File: src/rtl/peres_pkg.sv
`default_nettype none
// ============================================================================
// Module      : peres_pkg
// Description : Shared types and default sizes for the pipelined bitwise
//               Peres gate (peres_pipe). Provides the gate-direction enum and
//               the default vector / counter widths used by the top level.
// Config      : the gate direction is only honoured when PERES_INVERSE_EN is
//               defined (see peres_pipe).
// Revision    : 1.0 - initial release
// ============================================================================
package peres_pkg;

    // Gate direction carried alongside every triple through the pipe.
    typedef enum logic {
        PERES_FWD = 1'b0,
        PERES_INV = 1'b1
    } peres_mode_e;

    // Default width of each of the a/b/c (and p/q/r) vectors.
    localparam int PERES_WIDTH_DEFAULT = 8;

    // Default width of the completed-output-transfer counter.
    localparam int PERES_CNT_W_DEFAULT = 16;

endpackage : peres_pkg
`default_nettype wire

File: src/rtl/peres_pipe_stage.sv
`default_nettype none
// ============================================================================
// Module      : peres_pipe_stage
// Description : One elastic pipeline slot: a valid bit plus a data word that
//               are both loaded together whenever the stage is allowed to
//               advance. When advance is low the slot holds its contents, which
//               is what keeps downstream outputs stable under backpressure.
// Ports       : clk       - rising-edge clock
//               rst_n     - synchronous active-low reset, clears valid and data
//               advance   - load enable for this slot
//               valid_in  - valid bit offered by the upstream side
//               data_in   - data word offered by the upstream side
//               valid_out - registered valid bit
//               data_out  - registered data word
// Revision    : 1.0 - initial release
// ============================================================================
module peres_pipe_stage #(
    parameter int DATA_W = 8
) (
    input  logic              clk,
    input  logic              rst_n,
    input  logic              advance,
    input  logic              valid_in,
    input  logic [DATA_W-1:0] data_in,
    output logic              valid_out,
    output logic [DATA_W-1:0] data_out
);

    logic              valid_q;
    logic [DATA_W-1:0] data_q;

    // Data is loaded even when valid_in is low: a bubble carries don't-care
    // data, and skipping the data enable keeps the slot a plain register.
    always_ff @(posedge clk) begin
        if (!rst_n) begin
            valid_q <= 1'b0;
            data_q  <= '0;
        end else if (advance) begin
            valid_q <= valid_in;
            data_q  <= data_in;
        end
    end

    assign valid_out = valid_q;
    assign data_out  = data_q;

endmodule : peres_pipe_stage
`default_nettype wire

File: src/rtl/peres_pipe.sv
`default_nettype none
// ============================================================================
// Module      : peres_pipe
// Description : Two-stage valid/ready pipeline computing a bitwise Peres gate
//               on WIDTH-bit lanes.
//                 forward : p = a, q = a ^ b, r = (a &  b) ^ c
//                 inverse : p = a, q = a ^ b, r = (a & ~b) ^ c
//               S1 registers a, a^b, c, the mode and the AND partial term;
//               S2 registers the finished p/q/r and mode, which drive the
//               outputs directly. Full throughput with a combinational ready
//               chain; holds two triples when the output is stalled.
// Config      : PERES_INVERSE_EN defined   -> mode selects forward/inverse.
//               PERES_INVERSE_EN undefined -> mode ignored, always forward,
//                                             out_mode constant 0.
// Ports       : clk, rst_n            - clock, synchronous active-low reset
//               in_valid / in_ready   - input handshake
//               a, b, c, mode         - input triple and gate direction
//               out_valid / out_ready - output handshake
//               p, q, r, out_mode     - result triple and its direction
//               xfer_cnt              - wrapping count of output transfers
// Revision    : 1.0 - initial release
// ============================================================================
module peres_pipe
    import peres_pkg::*;
#(
    parameter int WIDTH = PERES_WIDTH_DEFAULT,
    parameter int CNT_W = PERES_CNT_W_DEFAULT
) (
    input  logic             clk,
    input  logic             rst_n,
    input  logic             in_valid,
    output logic             in_ready,
    input  logic [WIDTH-1:0] a,
    input  logic [WIDTH-1:0] b,
    input  logic [WIDTH-1:0] c,
    input  logic             mode,
    output logic             out_valid,
    input  logic             out_ready,
    output logic [WIDTH-1:0] p,
    output logic [WIDTH-1:0] q,
    output logic [WIDTH-1:0] r,
    output logic             out_mode,
    output logic [CNT_W-1:0] xfer_cnt
);

    // ------------------------------------------------------------------
    // Stage payloads
    // ------------------------------------------------------------------
    typedef struct packed {
        peres_mode_e      mode;
        logic [WIDTH-1:0] a;
        logic [WIDTH-1:0] axb;
        logic [WIDTH-1:0] c;
        logic [WIDTH-1:0] partial;
    } s1_t;

    typedef struct packed {
        peres_mode_e      mode;
        logic [WIDTH-1:0] p;
        logic [WIDTH-1:0] q;
        logic [WIDTH-1:0] r;
    } s2_t;

    localparam int S1_W = $bits(s1_t);
    localparam int S2_W = $bits(s2_t);

    // ------------------------------------------------------------------
    // Effective gate direction
    // ------------------------------------------------------------------
    peres_mode_e in_mode;

`ifdef PERES_INVERSE_EN
    assign in_mode = peres_mode_e'(mode);
`else
    // Direction is fixed to forward; the port stays for interface
    // compatibility and is deliberately left without a load.
    logic unused_mode;
    assign unused_mode = mode;
    assign in_mode     = PERES_FWD;
`endif

    // ------------------------------------------------------------------
    // Handshake / advance chain
    // ------------------------------------------------------------------
    logic s1_valid;
    logic s2_valid;
    logic s1_adv;
    logic s2_adv;
    logic in_fire;
    logic out_fire;

    // A stage may load when it is empty or when its contents move on this
    // cycle. The chain is combinational from out_ready back to in_ready,
    // which is what gives full throughput with only two slots.
    assign s2_adv   = !s2_valid || out_ready;
    assign s1_adv   = !s1_valid || s2_adv;
    assign in_ready = rst_n && s1_adv;
    assign in_fire  = in_valid && in_ready;
    assign out_fire = s2_valid && out_ready;

    // ------------------------------------------------------------------
    // S1: split the gate so only one XOR sits after the S1 register
    // ------------------------------------------------------------------
    s1_t             s1_d;
    s1_t             s1_q;
    logic [S1_W-1:0] s1_q_bits;

    always_comb begin
        s1_d.mode    = in_mode;
        s1_d.a       = a;
        s1_d.axb     = a ^ b;
        s1_d.c       = c;
        s1_d.partial = (in_mode == PERES_INV) ? (a & ~b) : (a & b);
    end

    peres_pipe_stage #(
        .DATA_W (S1_W)
    ) u_stage_s1 (
        .clk       (clk),
        .rst_n     (rst_n),
        .advance   (s1_adv),
        .valid_in  (in_fire),
        .data_in   (s1_d),
        .valid_out (s1_valid),
        .data_out  (s1_q_bits)
    );

    assign s1_q = s1_t'(s1_q_bits);

    // ------------------------------------------------------------------
    // S2: finish r and present the result straight from registers
    // ------------------------------------------------------------------
    s2_t             s2_d;
    s2_t             s2_q;
    logic [S2_W-1:0] s2_q_bits;

    always_comb begin
        s2_d.mode = s1_q.mode;
        s2_d.p    = s1_q.a;
        s2_d.q    = s1_q.axb;
        s2_d.r    = s1_q.c ^ s1_q.partial;
    end

    peres_pipe_stage #(
        .DATA_W (S2_W)
    ) u_stage_s2 (
        .clk       (clk),
        .rst_n     (rst_n),
        .advance   (s2_adv),
        .valid_in  (s1_valid),
        .data_in   (s2_d),
        .valid_out (s2_valid),
        .data_out  (s2_q_bits)
    );

    assign s2_q = s2_t'(s2_q_bits);

    assign out_valid = s2_valid;
    assign p         = s2_q.p;
    assign q         = s2_q.q;
    assign r         = s2_q.r;
    assign out_mode  = s2_q.mode;

    // ------------------------------------------------------------------
    // Output transfer counter (wraps naturally at 2^CNT_W)
    // ------------------------------------------------------------------
    logic [CNT_W-1:0] xfer_cnt_q;

    always_ff @(posedge clk) begin
        if (!rst_n) begin
            xfer_cnt_q <= '0;
        end else if (out_fire) begin
            xfer_cnt_q <= xfer_cnt_q + CNT_W'(1);
        end
    end

    assign xfer_cnt = xfer_cnt_q;

endmodule : peres_pipe
`default_nettype wire

File: config.mk
export PLATFORM = asap7
export DESIGN_NAME = peres_pipe
export DESIGN_NICKNAME = d
export VERILOG_FILES = /design/src/rtl/peres_pkg.sv /design/src/rtl/peres_pipe_stage.sv /design/src/rtl/peres_pipe.sv
export SDC_FILE = /design/constraint.sdc
export NUM_CORES = 1
export LEC_CHECK = 0
export BUFFER_PORTS_ARGS = -buffer_cell BUFx2_ASAP7_75t_R
export CORE_AREA = 1 1 10.7 10.9
export CORNER = TC
export DETAILED_ROUTE_END_ITERATION = 16
export DIE_AREA = 0 0 11.7 11.9
export GPL_TIMING_DRIVEN = 0
export MAX_ROUTING_LAYER = M5
export PLACE_DENSITY = 0.8
export REMOVE_ABC_BUFFERS = 1
export SYNTH_ARGS = -nofsm -noshare
export SYNTH_HDL_FRONTEND = slang
export SYNTH_HIERARCHICAL = 1
export SYNTH_MINIMUM_KEEP_SIZE = 0
export SYNTH_SLANG_ARGS = --single-unit
File: constraint.sdc
# times in ps, capacitances in fF
create_clock -name clk -period 370 [get_ports clk]
set_clock_uncertainty 10 [all_clocks]
set_input_delay 111 -clock clk [delete_from_list [all_inputs] [get_ports clk]]
set_output_delay 111 -clock clk [all_outputs]
set_load 5 [all_outputs]
==> impl_metrics.ini, run 1 <==
[floorplanning]
core-area_um2 = 94.0
initial_core_util_pct = 58.7
io_pins = 72
fp.dieW_um = 11.7
core.rowCount = 36
fp.dieH_um = 11.9
dieArea_um2 = 139

[global_routing]
grt_pass1_wl_um = 1340
grt_pass1_vias = 3324
grt_use_total_pct = 9.60
grt.m2_usage_pct = 15.7
gr-usage-m4_pct = 3.15
grt.busiest_layer = M2
grt_use_m3_pct = 13.9
grt_max_degree = 79
overflow = 0

[synth]
ys_ff_latch = 76
synthTopCellsByArea = DFFHQNx1 40%, OA21x2 12%, AND2x2 11%, NOR2x1 9.8%, INVx1 6.2%
synthArstFlopShare_pct = 0
ys_seq_area_share_pct = 40.2
ys_types = 28
syn-cell-area_um2 = 55.1
synthFlopType = DFFHQNx1
yosysTopAreaCell = DFFHQNx1
synth_top_cell_area_share_pct = 40.2
synth_common_cells = 78 x INVx1, 76 x DFFHQNx1, 72 x AND2x2
synth_cells = 448
avgSynthCellArea_um2 = 0.123
yosysMostFrequentCell = INVx1
yosysWarnings = 34

[pwr]
p_leak_uw = 0.0565
power.internal_uw = 342
p_seq_share_pct = 56.2
switchingPower_uw = 119
clkPwrFrac_pct = 29.2
power.density_nw_per_um2 = 7410
fin_total_pwr_uw = 461
sw_frac_of_total_pct = 25.9
p_comb_share_pct = 14.6
vdd_ir_drop_max_v = 0.00241

[sta]
relSlewSlack_pct = 44.1
min_period_ps = 367
period_share_pct = 99.1
worst_pin_slew_ps = 179
setup_slack_ps = 3.40
finalSetupViolations = 0
hold_viol_final = 0
drv_slew = 0
clock.fmax_mhz = 2730
whs_ps = 58.4
rsz0062_at_grt = false

[setup_path]
required_ps = 249
worstSetupEndpointType = output pin
r2r_setup_slack_ps = 49
cp_max_fo = 78
critPathLaunchType = input port
cp.arrival_ps = 246
reg2reg_to = u_stage_s1/data_out[2]$_SDFFE_PN0P_
r2r_start = u_stage_s2/valid_out$_SDFFE_PN0P_
crit_type = input port to output pin
r2r_cells = 6

[clock_network]
cts_root_buf = BUFx2
holdBufCountCts = 0
cts_buffer_depth = 2
path_clk_slew_ps = 37
cts_max_level = 3
cts.sinks = 76
numCtsBuffers = 9
clk_latency_ps = 64
cts_tree = built

[layout]
syn_to_final_growth_pct = 12.8
layout-drive-gt1-share_pct = 51.3
finalNetCount = 544
final_util_pct = 66.2
diodes = 0

[placed_design]
place.port_buffers = 70
gp_congestion = 0.535
dp_slack_ps = -207
dpl.hpwl_um = 525

[outcome]
status = completed

[drt]
ant_nets = 0
drtIter0Drc = 58
drt-total-wl_um = 785
drt-pass1-iter-count = 2
drt-vias-per-instance = 5.60
num_vias = 3318
routedWlPerCell_um = 1.33
post-route-drc-count = 0

[min_path]
holdCritStartpoint = xfer_cnt[1]$_SDFFE_PN0P_
hp-class = flop to flop
whs_path_depth = 2
min_to = xfer_cnt[1]$_SDFFE_PN0P_

[job]
cap_violations = 0
[worst max path at each step]
stage,depth (start not counted),slack [ps],from,endpoint
3_5_place_dp,7,-207,out_ready,in_ready
4_1_cts,6,1,u_stage_s2/valid_out$_SDFFE_PN0P_,in_ready
5_1_grt,5,1,u_stage_s1/valid_out$_SDFFE_PN0P_,in_ready
3_3_place_gp,6,-352,out_ready,in_ready
6_report,3,3,rst_n,in_ready
2_1_floorplan,4,-247,out_ready,in_ready
[state kept, by name, summed over array words and instances, names as in the netlist]
name / count
u_stage_s1/data_out: 33
u_stage_s1/valid_out: 1
u_stage_s2/valid_out: 1
u_stage_s2/data_out: 25
xfer_cnt: 16
[cell usage in the layout (no fill, tap or decap)]
cell | Yosys | layout
BUFx2 | 12 | 78
INVx1 | 78 | 76
DFFHQNx1 | 76 | 76
AND2x2 | 72 | 71
OA21x2 | 63 | 63
NOR2x1 | 62 | 62
XOR2x2 | 16 | 16
AND3x1 | 9 | 9
OR2x2 | 7 | 8
OR4x1 | 7 | 7
OR3x1 | 7 | 7
BUFx3 | 2 | 7
OAI21x1 | 6 | 6
NAND2x1 | 5 | 4
INVx3 | 0 | 3
BUFx4f | 0 | 3
INVx2 | 0 | 2
NAND2x2 | 1 | 2
OA211x2 | 2 | 2
XNOR2x2 | 2 | 2
AND3x2 | 2 | 2
BUFx10 | 0 | 2
BUFx6f | 8 | 2
OR2x6 | 0 | 1
AND2x4 | 0 | 1
NOR3x1 | 1 | 1
XNOR2x1 | 1 | 1
OR5x1 | 1 | 1
OA31x2 | 1 | 1
AND5x1 | 1 | 1
AO21x1 | 1 | 1
OR5x2 | 1 | 1
TIELOx1 | 1 | 1
[through the flow]
stage	instance area, µm²	std cells	TNS [ps]
finish	62.2	592	0
detailed placement	59.9	568	-3669
global placement	59.3	565	-10466
global route	62.2	592	0
floorplan	52.1	423	-5732
CTS	62.2	591	0
[power groups by stage]
stage	Sequential, µW	Combinational, µW	Clock [µW]
after CTS	259	67.8	137
after floorplan	269	49.3	0
after global placement	269	66.2	0
after detailed placement	269	67.3	0
after global routing	259	70.6	144
final	259	67.5	134
[layout make-up]
cell class / count / area [µm²]
fill: 547 / 31.8
multi-input combinational: 270 / 26.9
sequential: 76 / 22.2
timing repair buffer: 79 / 6.18
inverter: 78 / 3.44
tap: 72 / 2.10
clock buffer: 13 / 1.17
clock inverter: 3 / 0.219
tie: 1 / 0.0437
[per-layer routing]
layer,vias to the layer above,wire [µm]
M7,-,0
M3,121,342
M4,46,60
M2,1657,333
M6,0,0
M5,0,50
M1,1494,-
[timing repair]
item                       CTS  global route
setup buffers                5             2
pin swaps                    2             1
setup endpoints to repair   35             1
gates resized for setup     11             2
cloned                       2             0
[worst max-delay path: stages]
cell and delay, ps:
BUFx4f 48, AND2x4 47, BUFx6f 20
[cell families (layout without fill, tap and decap cells)]
logic type,count (synthesis),in the layout,share of synthesized area [%]
other,1,1,0.0794
DFF,76,76,40.2
buffers and inverters,103,173,11.6
and+or+nand+nor,176,178,28.6
xor gates and xnor gates,19,19,5.56
AOI/OAI and AO/OA,73,73,13.9
Power figures use the tool's default switching activity.
==> run 2: changes to the inputs <==
==> constraint.sdc (replaced) <==
# times in ps, capacitances in fF
create_clock -name clk -period 370 [get_ports clk]
set_clock_uncertainty 10 [all_clocks]
set_input_delay 18.5 -clock clk [delete_from_list [all_inputs] [get_ports clk]]
set_output_delay 18.5 -clock clk [all_outputs]
set_load 5 [all_outputs]
==> run 2 against run 1 <==
  * Count of clock-buffer cells in the layout stayed put
  * Worst hold slack worse by 48 ps
  * First-iteration DRC count rose by 16%
  * Total power increased by 1.8%
  * Largest power group unchanged
  * Final area grew 4.0%
==> impl_metrics.ini, run 2 (synthesized netlist as in run 1, its figures left out) <==
[drt]
drtIter0Drc = 67
drt-vias-per-instance = 5.52
num_vias = 3466
drt-pass1-iter-count = 2
ant_nets = 0
drt-total-wl_um = 801
routedWlPerCell_um = 1.28
post-route-drc-count = 0

[setup_path]
endpoint = in_ready
crit_start = u_stage_s2/valid_out$_SDFFE_PN0P_
cp_max_fo = 35
reg2reg_to = u_stage_s1/data_out[27]$_SDFFE_PN0P_
r2r_cells = 6
r2r_setup_slack_ps = 37
slowest_stage = DFFHQNx1
critPathLaunchType = flop
cp.arrival_ps = 322
crit_type = flop to output pin
worstSetupEndpointType = output pin
r2r_start = u_stage_s2/valid_out$_SDFFE_PN0P_
path_cells = INVx2 > NAND2x2 > BUFx10 > OR2x6 > AND2x2 > BUFx2
critical_path.max_stage_delay_ps = 63
required_ps = 342

[global_routing]
grt_pass1_vias = 3486
grt_max_degree = 79
grt_use_total_pct = 9.79
grt_pass1_wl_um = 1380
overflow = 0

[clock_network]
cts_buffer_depth = 2
clk_latency_ps = 64
path_clk_slew_ps = 37
cts_root_buf = BUFx2
cts.sinks = 76
numCtsBuffers = 9
cts_tree = built
cts_max_level = 3

[min_path]
hp-class = input port to flop

[layout]
diodes = 0
largest_reg_flops = 33
final_cell_mix = 122 x BUFx2, 77 x INVx1, 76 x DFFHQNx1
finalNetCount = 580
ff_latch_area_um2 = 22.2
final_util_pct = 68.8
multi_input_area_um2 = 26.7
final_common_cell = BUFx2
syn_to_final_growth_pct = 17.3
layout-drive-gt1-share_pct = 54.3
fillers = 517

[pwr]
sw_frac_of_total_pct = 25.9
vdd_ir_drop_max_v = 0.00246
clkPwrFrac_pct = 28.8
p_seq_share_pct = 55.2
power.density_nw_per_um2 = 7250
p_comb_share_pct = 15.9
power.internal_uw = 347
switchingPower_uw = 122
p_leak_uw = 0.0584

[floorplanning]
core-area_um2 = 94.0
core.rowCount = 36
fp.dieW_um = 11.7
fp.dieH_um = 11.9
dieArea_um2 = 139
initial_core_util_pct = 58.7
io_pins = 72

[sta]
finalSetupViolations = 0
setup_slack_ps = 19.7
worst_pin_slew_ps = 288
clock.fmax_mhz = 2850
period_share_pct = 94.7
whs_ps = 10.2
hold_viol_final = 0
min_period_ps = 350
rsz0062_at_grt = false
relSlewSlack_pct = 10.1
drv_slew = 0

[outcome]
status = completed

[placed_design]
place.port_buffers = 70
gp_congestion = 0.535
dpl.hpwl_um = 525
dp_slack_ps = -63.4

[job]
cap_violations = 0
[run 2: worst min-delay path by stage]
stage	endpoint	slack, ps	cells past startpoint	from
floorplan	xfer_cnt[10]$_SDFFE_PN0P_	10	1	rst_n
global placement	u_stage_s1/data_out[13]$_SDFFE_PN0P_	53	3	c[5]
detailed placement	u_stage_s1/data_out[13]$_SDFFE_PN0P_	54	3	c[5]
CTS	u_stage_s1/data_out[30]$_SDFFE_PN0P_	0.02	4	a[6]
global route	u_stage_s1/valid_out$_SDFFE_PN0P_	5	5	in_valid
finish	xfer_cnt[1]$_SDFFE_PN0P_	10	5	out_ready
[run 2: repair_timing]
item / 4_1_cts / 5_1_grt
gates resized for setup: 3 / 1
setup buffers: 0 / 1
hold buffers: 41 / 1
endpoints found under the hold margin: 26 / 1
pin swaps: 1 / 0
gates cloned: 1 / 0
endpoints found under the setup margin: 35 / 1
[run 2: per-stage QoR]
stage | cells | setup TNS [ps] | area, µm² | power, µW
after floorplan | 423 | -5150 | 52.1 | 318
after global routing | 628 | 0 | 64.6 | 482
after detailed placement | 568 | -1585 | 59.9 | 337
after global placement | 565 | -6821 | 59.3 | 335
final | 628 | 0 | 64.6 | 469
after CTS | 626 | 0 | 64.5 | 471
[run 2: worst max-delay path, delay by kind of cell (launching register included)]
family	cells	cell delay, ps
buf+inv	3	86
flops	1	63
simple gates	3	96
[run 2: metal layers]
metal  track usage (%)  wire length (µm)  vias to the layer above  share of wire (%)
M1                   -                 -                     1565                  -
M5                3.29                43                        0                5.4
M3                14.8               363                      121                 45
M7                   -                 0                        -                  0
M4                3.41                63                       44                7.9
M6                   -                 0                        0                  0
M2                15.4               330                     1736                 41
[run 2: layout make-up]
class                           count  share of cell area (%)
Clock buffer                       13                    1.80
Clock inverter                      3                   0.338
Inverter                           78                    5.30
Multi-Input combinational cell    269                    41.3
Sequential cell                    76                    34.3
Tap cell                           72                    3.25
Tie cell                            1                  0.0677
Timing Repair Buffer              116                    13.6
[run 2: power by group through the flow]
stage          clock [µW]  combinational (µW)  sequential, µW
6_report              135                74.8             259
5_1_grt               144                78.2             259
4_1_cts               137                74.7             259
3_5_place_dp            0                67.3             269
3_3_place_gp            0                66.2             269
2_1_floorplan           0                49.3             269
==> run 3: changes to the inputs <==
Settings changed: CORE_AREA 1 1 10.7 10.9 to 1 1 12.2 12.4, DIE_AREA 0 0 11.7 11.9 to 0 0 13.2 13.4, PLACE_DENSITY 0.8 to 0.63.
==> run 3 against run 2 <==
  * First-iteration DRC count decreased by 64%
  * Wire length increased by 5.2%
  * Clock power increased by 9%
  * Global-route usage decreased by 1.7 points
  * Die area increased by 27%
  * Combinational power decreased by 4.1%
  * Count of clock-buffer cells in the layout unchanged
  * Sequential power about the same
  * Sequential share of layout area increased by 0.45 points
  * Final area decreased by 1.3%
  * Total power increased by 2.0%
  * Via count decreased by 2.6%
  * Critical path type unchanged
  * Largest cell class unchanged
  * Highest routed layer unchanged
==> impl_metrics.ini, run 3 (synthesized netlist as in run 1, its figures left out) <==
[min_path]
hp-class = input port to flop
whs_path_depth = 4
holdCritStartpoint = c[3]
min_to = u_stage_s1/data_out[11]$_SDFFE_PN0P_

[layout]
largest_reg_flops = 33
ff_latch_area_um2 = 22.2
multi_input_area_um2 = 26.7
syn_to_final_growth_pct = 15.8
final_util_pct = 51.8
fillers = 666
diodes = 0
finalNetCount = 563
fin_cells = 619
final_common_cell = BUFx2
layout-drive-gt1-share_pct = 52.5
final_cell_mix = 96 x BUFx2, 78 x INVx1, 76 x DFFHQNx1

[placed_design]
dp_slack_ps = -62.2
gp_congestion = 0.532
placed_cells = 579
place.port_buffers = 70
dpl.hpwl_um = 544

[sta]
drv_slew = 0
hold_viol_final = 0
setup_slack_ps = 21.4
whs_ps = 3.29
finalSetupViolations = 0
relSlewSlack_pct = 11.3
period_share_pct = 94.2
worst_pin_slew_ps = 284
min_period_ps = 349
clock.fmax_mhz = 2870
rsz0062_at_grt = false

[floorplanning]
core-area_um2 = 123
io_pins = 72
core.rowCount = 41
fp.dieW_um = 13.2
fp.dieH_um = 13.4
dieArea_um2 = 177
initial_core_util_pct = 44.8

[setup_path]
crit_type = flop to output pin
cp_top_family = simple AND/OR/NAND/NOR gates
critical_path.max_stage_delay_ps = 58
cp.arrival_ps = 320
required_ps = 342
r2r_setup_slack_ps = 23
cp_max_fo = 35
slowest_stage = DFFHQNx1
crit_buf_inv = 3
path_cells = INVx1 > NAND2x2 > BUFx6f > OR2x6 > AND2x2 > BUFx2
worstSetupEndpointType = output pin
r2r_cells = 6
critPathLaunchType = flop
r2r_start = u_stage_s2/valid_out$_SDFFE_PN0P_
reg2reg_to = u_stage_s1/data_out[27]$_SDFFE_PN0P_

[clock_network]
cts.sinks = 76
cts_root_buf = BUFx4
cts_setup_buffers = 0
cts_max_level = 3
cts_tree = built
numCtsBuffers = 9
cts_buffer_depth = 2
path_clk_slew_ps = 23
clk_latency_ps = 62

[global_routing]
grt_use_total_pct = 8.07
overflow = 0
grt_pass1_vias = 3332
grt_pass1_wl_um = 1440
grt_max_degree = 79

[job]
cap_violations = 0

[drt]
ant_nets = 0
drt-total-wl_um = 843
drt-pass1-iter-count = 3
drt-vias-per-instance = 5.45
drtIter0Drc = 24
post-route-drc-count = 0
num_vias = 3375
routedWlPerCell_um = 1.36

[pwr]
p_leak_uw = 0.0575
vdd_ir_drop_max_v = 0.00337
fin_total_pwr_uw = 478
power.density_nw_per_um2 = 7500

[outcome]
status = completed
[run 3: cell count changes in the layout (fill, tap and decap cells not counted), sizes merged]
cell  previous run  this run
BUF            129       112
INV             81        79
[run 3: layout make-up]
type,count,share of cell area (%)
Clock buffer,13,2.24
Clock inverter,1,0.114
Inverter,78,5.35
Multi-Input combinational cell,269,41.9
Sequential cell,76,34.7
Tap cell,82,3.75
Tie cell,1,0.0686
Timing Repair Buffer,99,11.9
[run 3: how the worst max path moves through the flow]
stage | startpoint | end | slack (ps) | cells after the start
6_report | u_stage_s2/valid_out$_SDFFE_PN0P_ | in_ready | 21 | 6
5_1_grt | u_stage_s2/valid_out$_SDFFE_PN0P_ | in_ready | 4 | 6
4_1_cts | u_stage_s2/valid_out$_SDFFE_PN0P_ | in_ready | 15 | 6
3_5_place_dp | u_stage_s2/valid_out$_SDFFE_PN0P_ | u_stage_s1/valid_out$_SDFFE_PN0P_ | -62 | 7
3_3_place_gp | u_stage_s2/valid_out$_SDFFE_PN0P_ | u_stage_s1/valid_out$_SDFFE_PN0P_ | -219 | 6
2_1_floorplan | u_stage_s2/valid_out$_SDFFE_PN0P_ | u_stage_s1/valid_out$_SDFFE_PN0P_ | -168 | 6
[run 3: per-stage QoR]
step,area (µm²),setup TNS [ps]
5_1_grt,63.8,0
2_1_floorplan,52.1,-5150
3_3_place_gp,59.6,-7466
4_1_cts,63.5,0
3_5_place_dp,60.2,-1530
6_report,63.8,0
[run 3: worst min-delay path, cell delays in order]
cell and delay [ps]:
BUFx2 15, BUFx2 17, AND2x2 18, OA21x2 22
[run 3: routing by layer]
| layer | routed length (µm) | global-route usage [%] | vias up |
|---|---|---|---|
| M1 | - | - | 1530 |
| M2 | 378 | 13.9 | 1681 |
| M3 | 375 | 11.7 | 121 |
| M4 | 53 | 2.07 | 43 |
| M5 | 35 | 2.86 | 0 |
| M6 | 0 | - | 0 |
| M7 | 0 | - | - |
[run 3: repair_timing]
item | in CTS | in global routing
endpoints found under the hold margin | 18 | 4
gates resized for setup | 3 | 0
hold buffers | 21 | 4
endpoints found under the setup margin | 35 | 0
[run 3: report_power, final]
group	internal (µW)	leakage [µW]	switching (µW)
logic	42.3	0.0386	29.3
clock network	68.6	0.00180	78.5
registers	252	0.0170	7.48
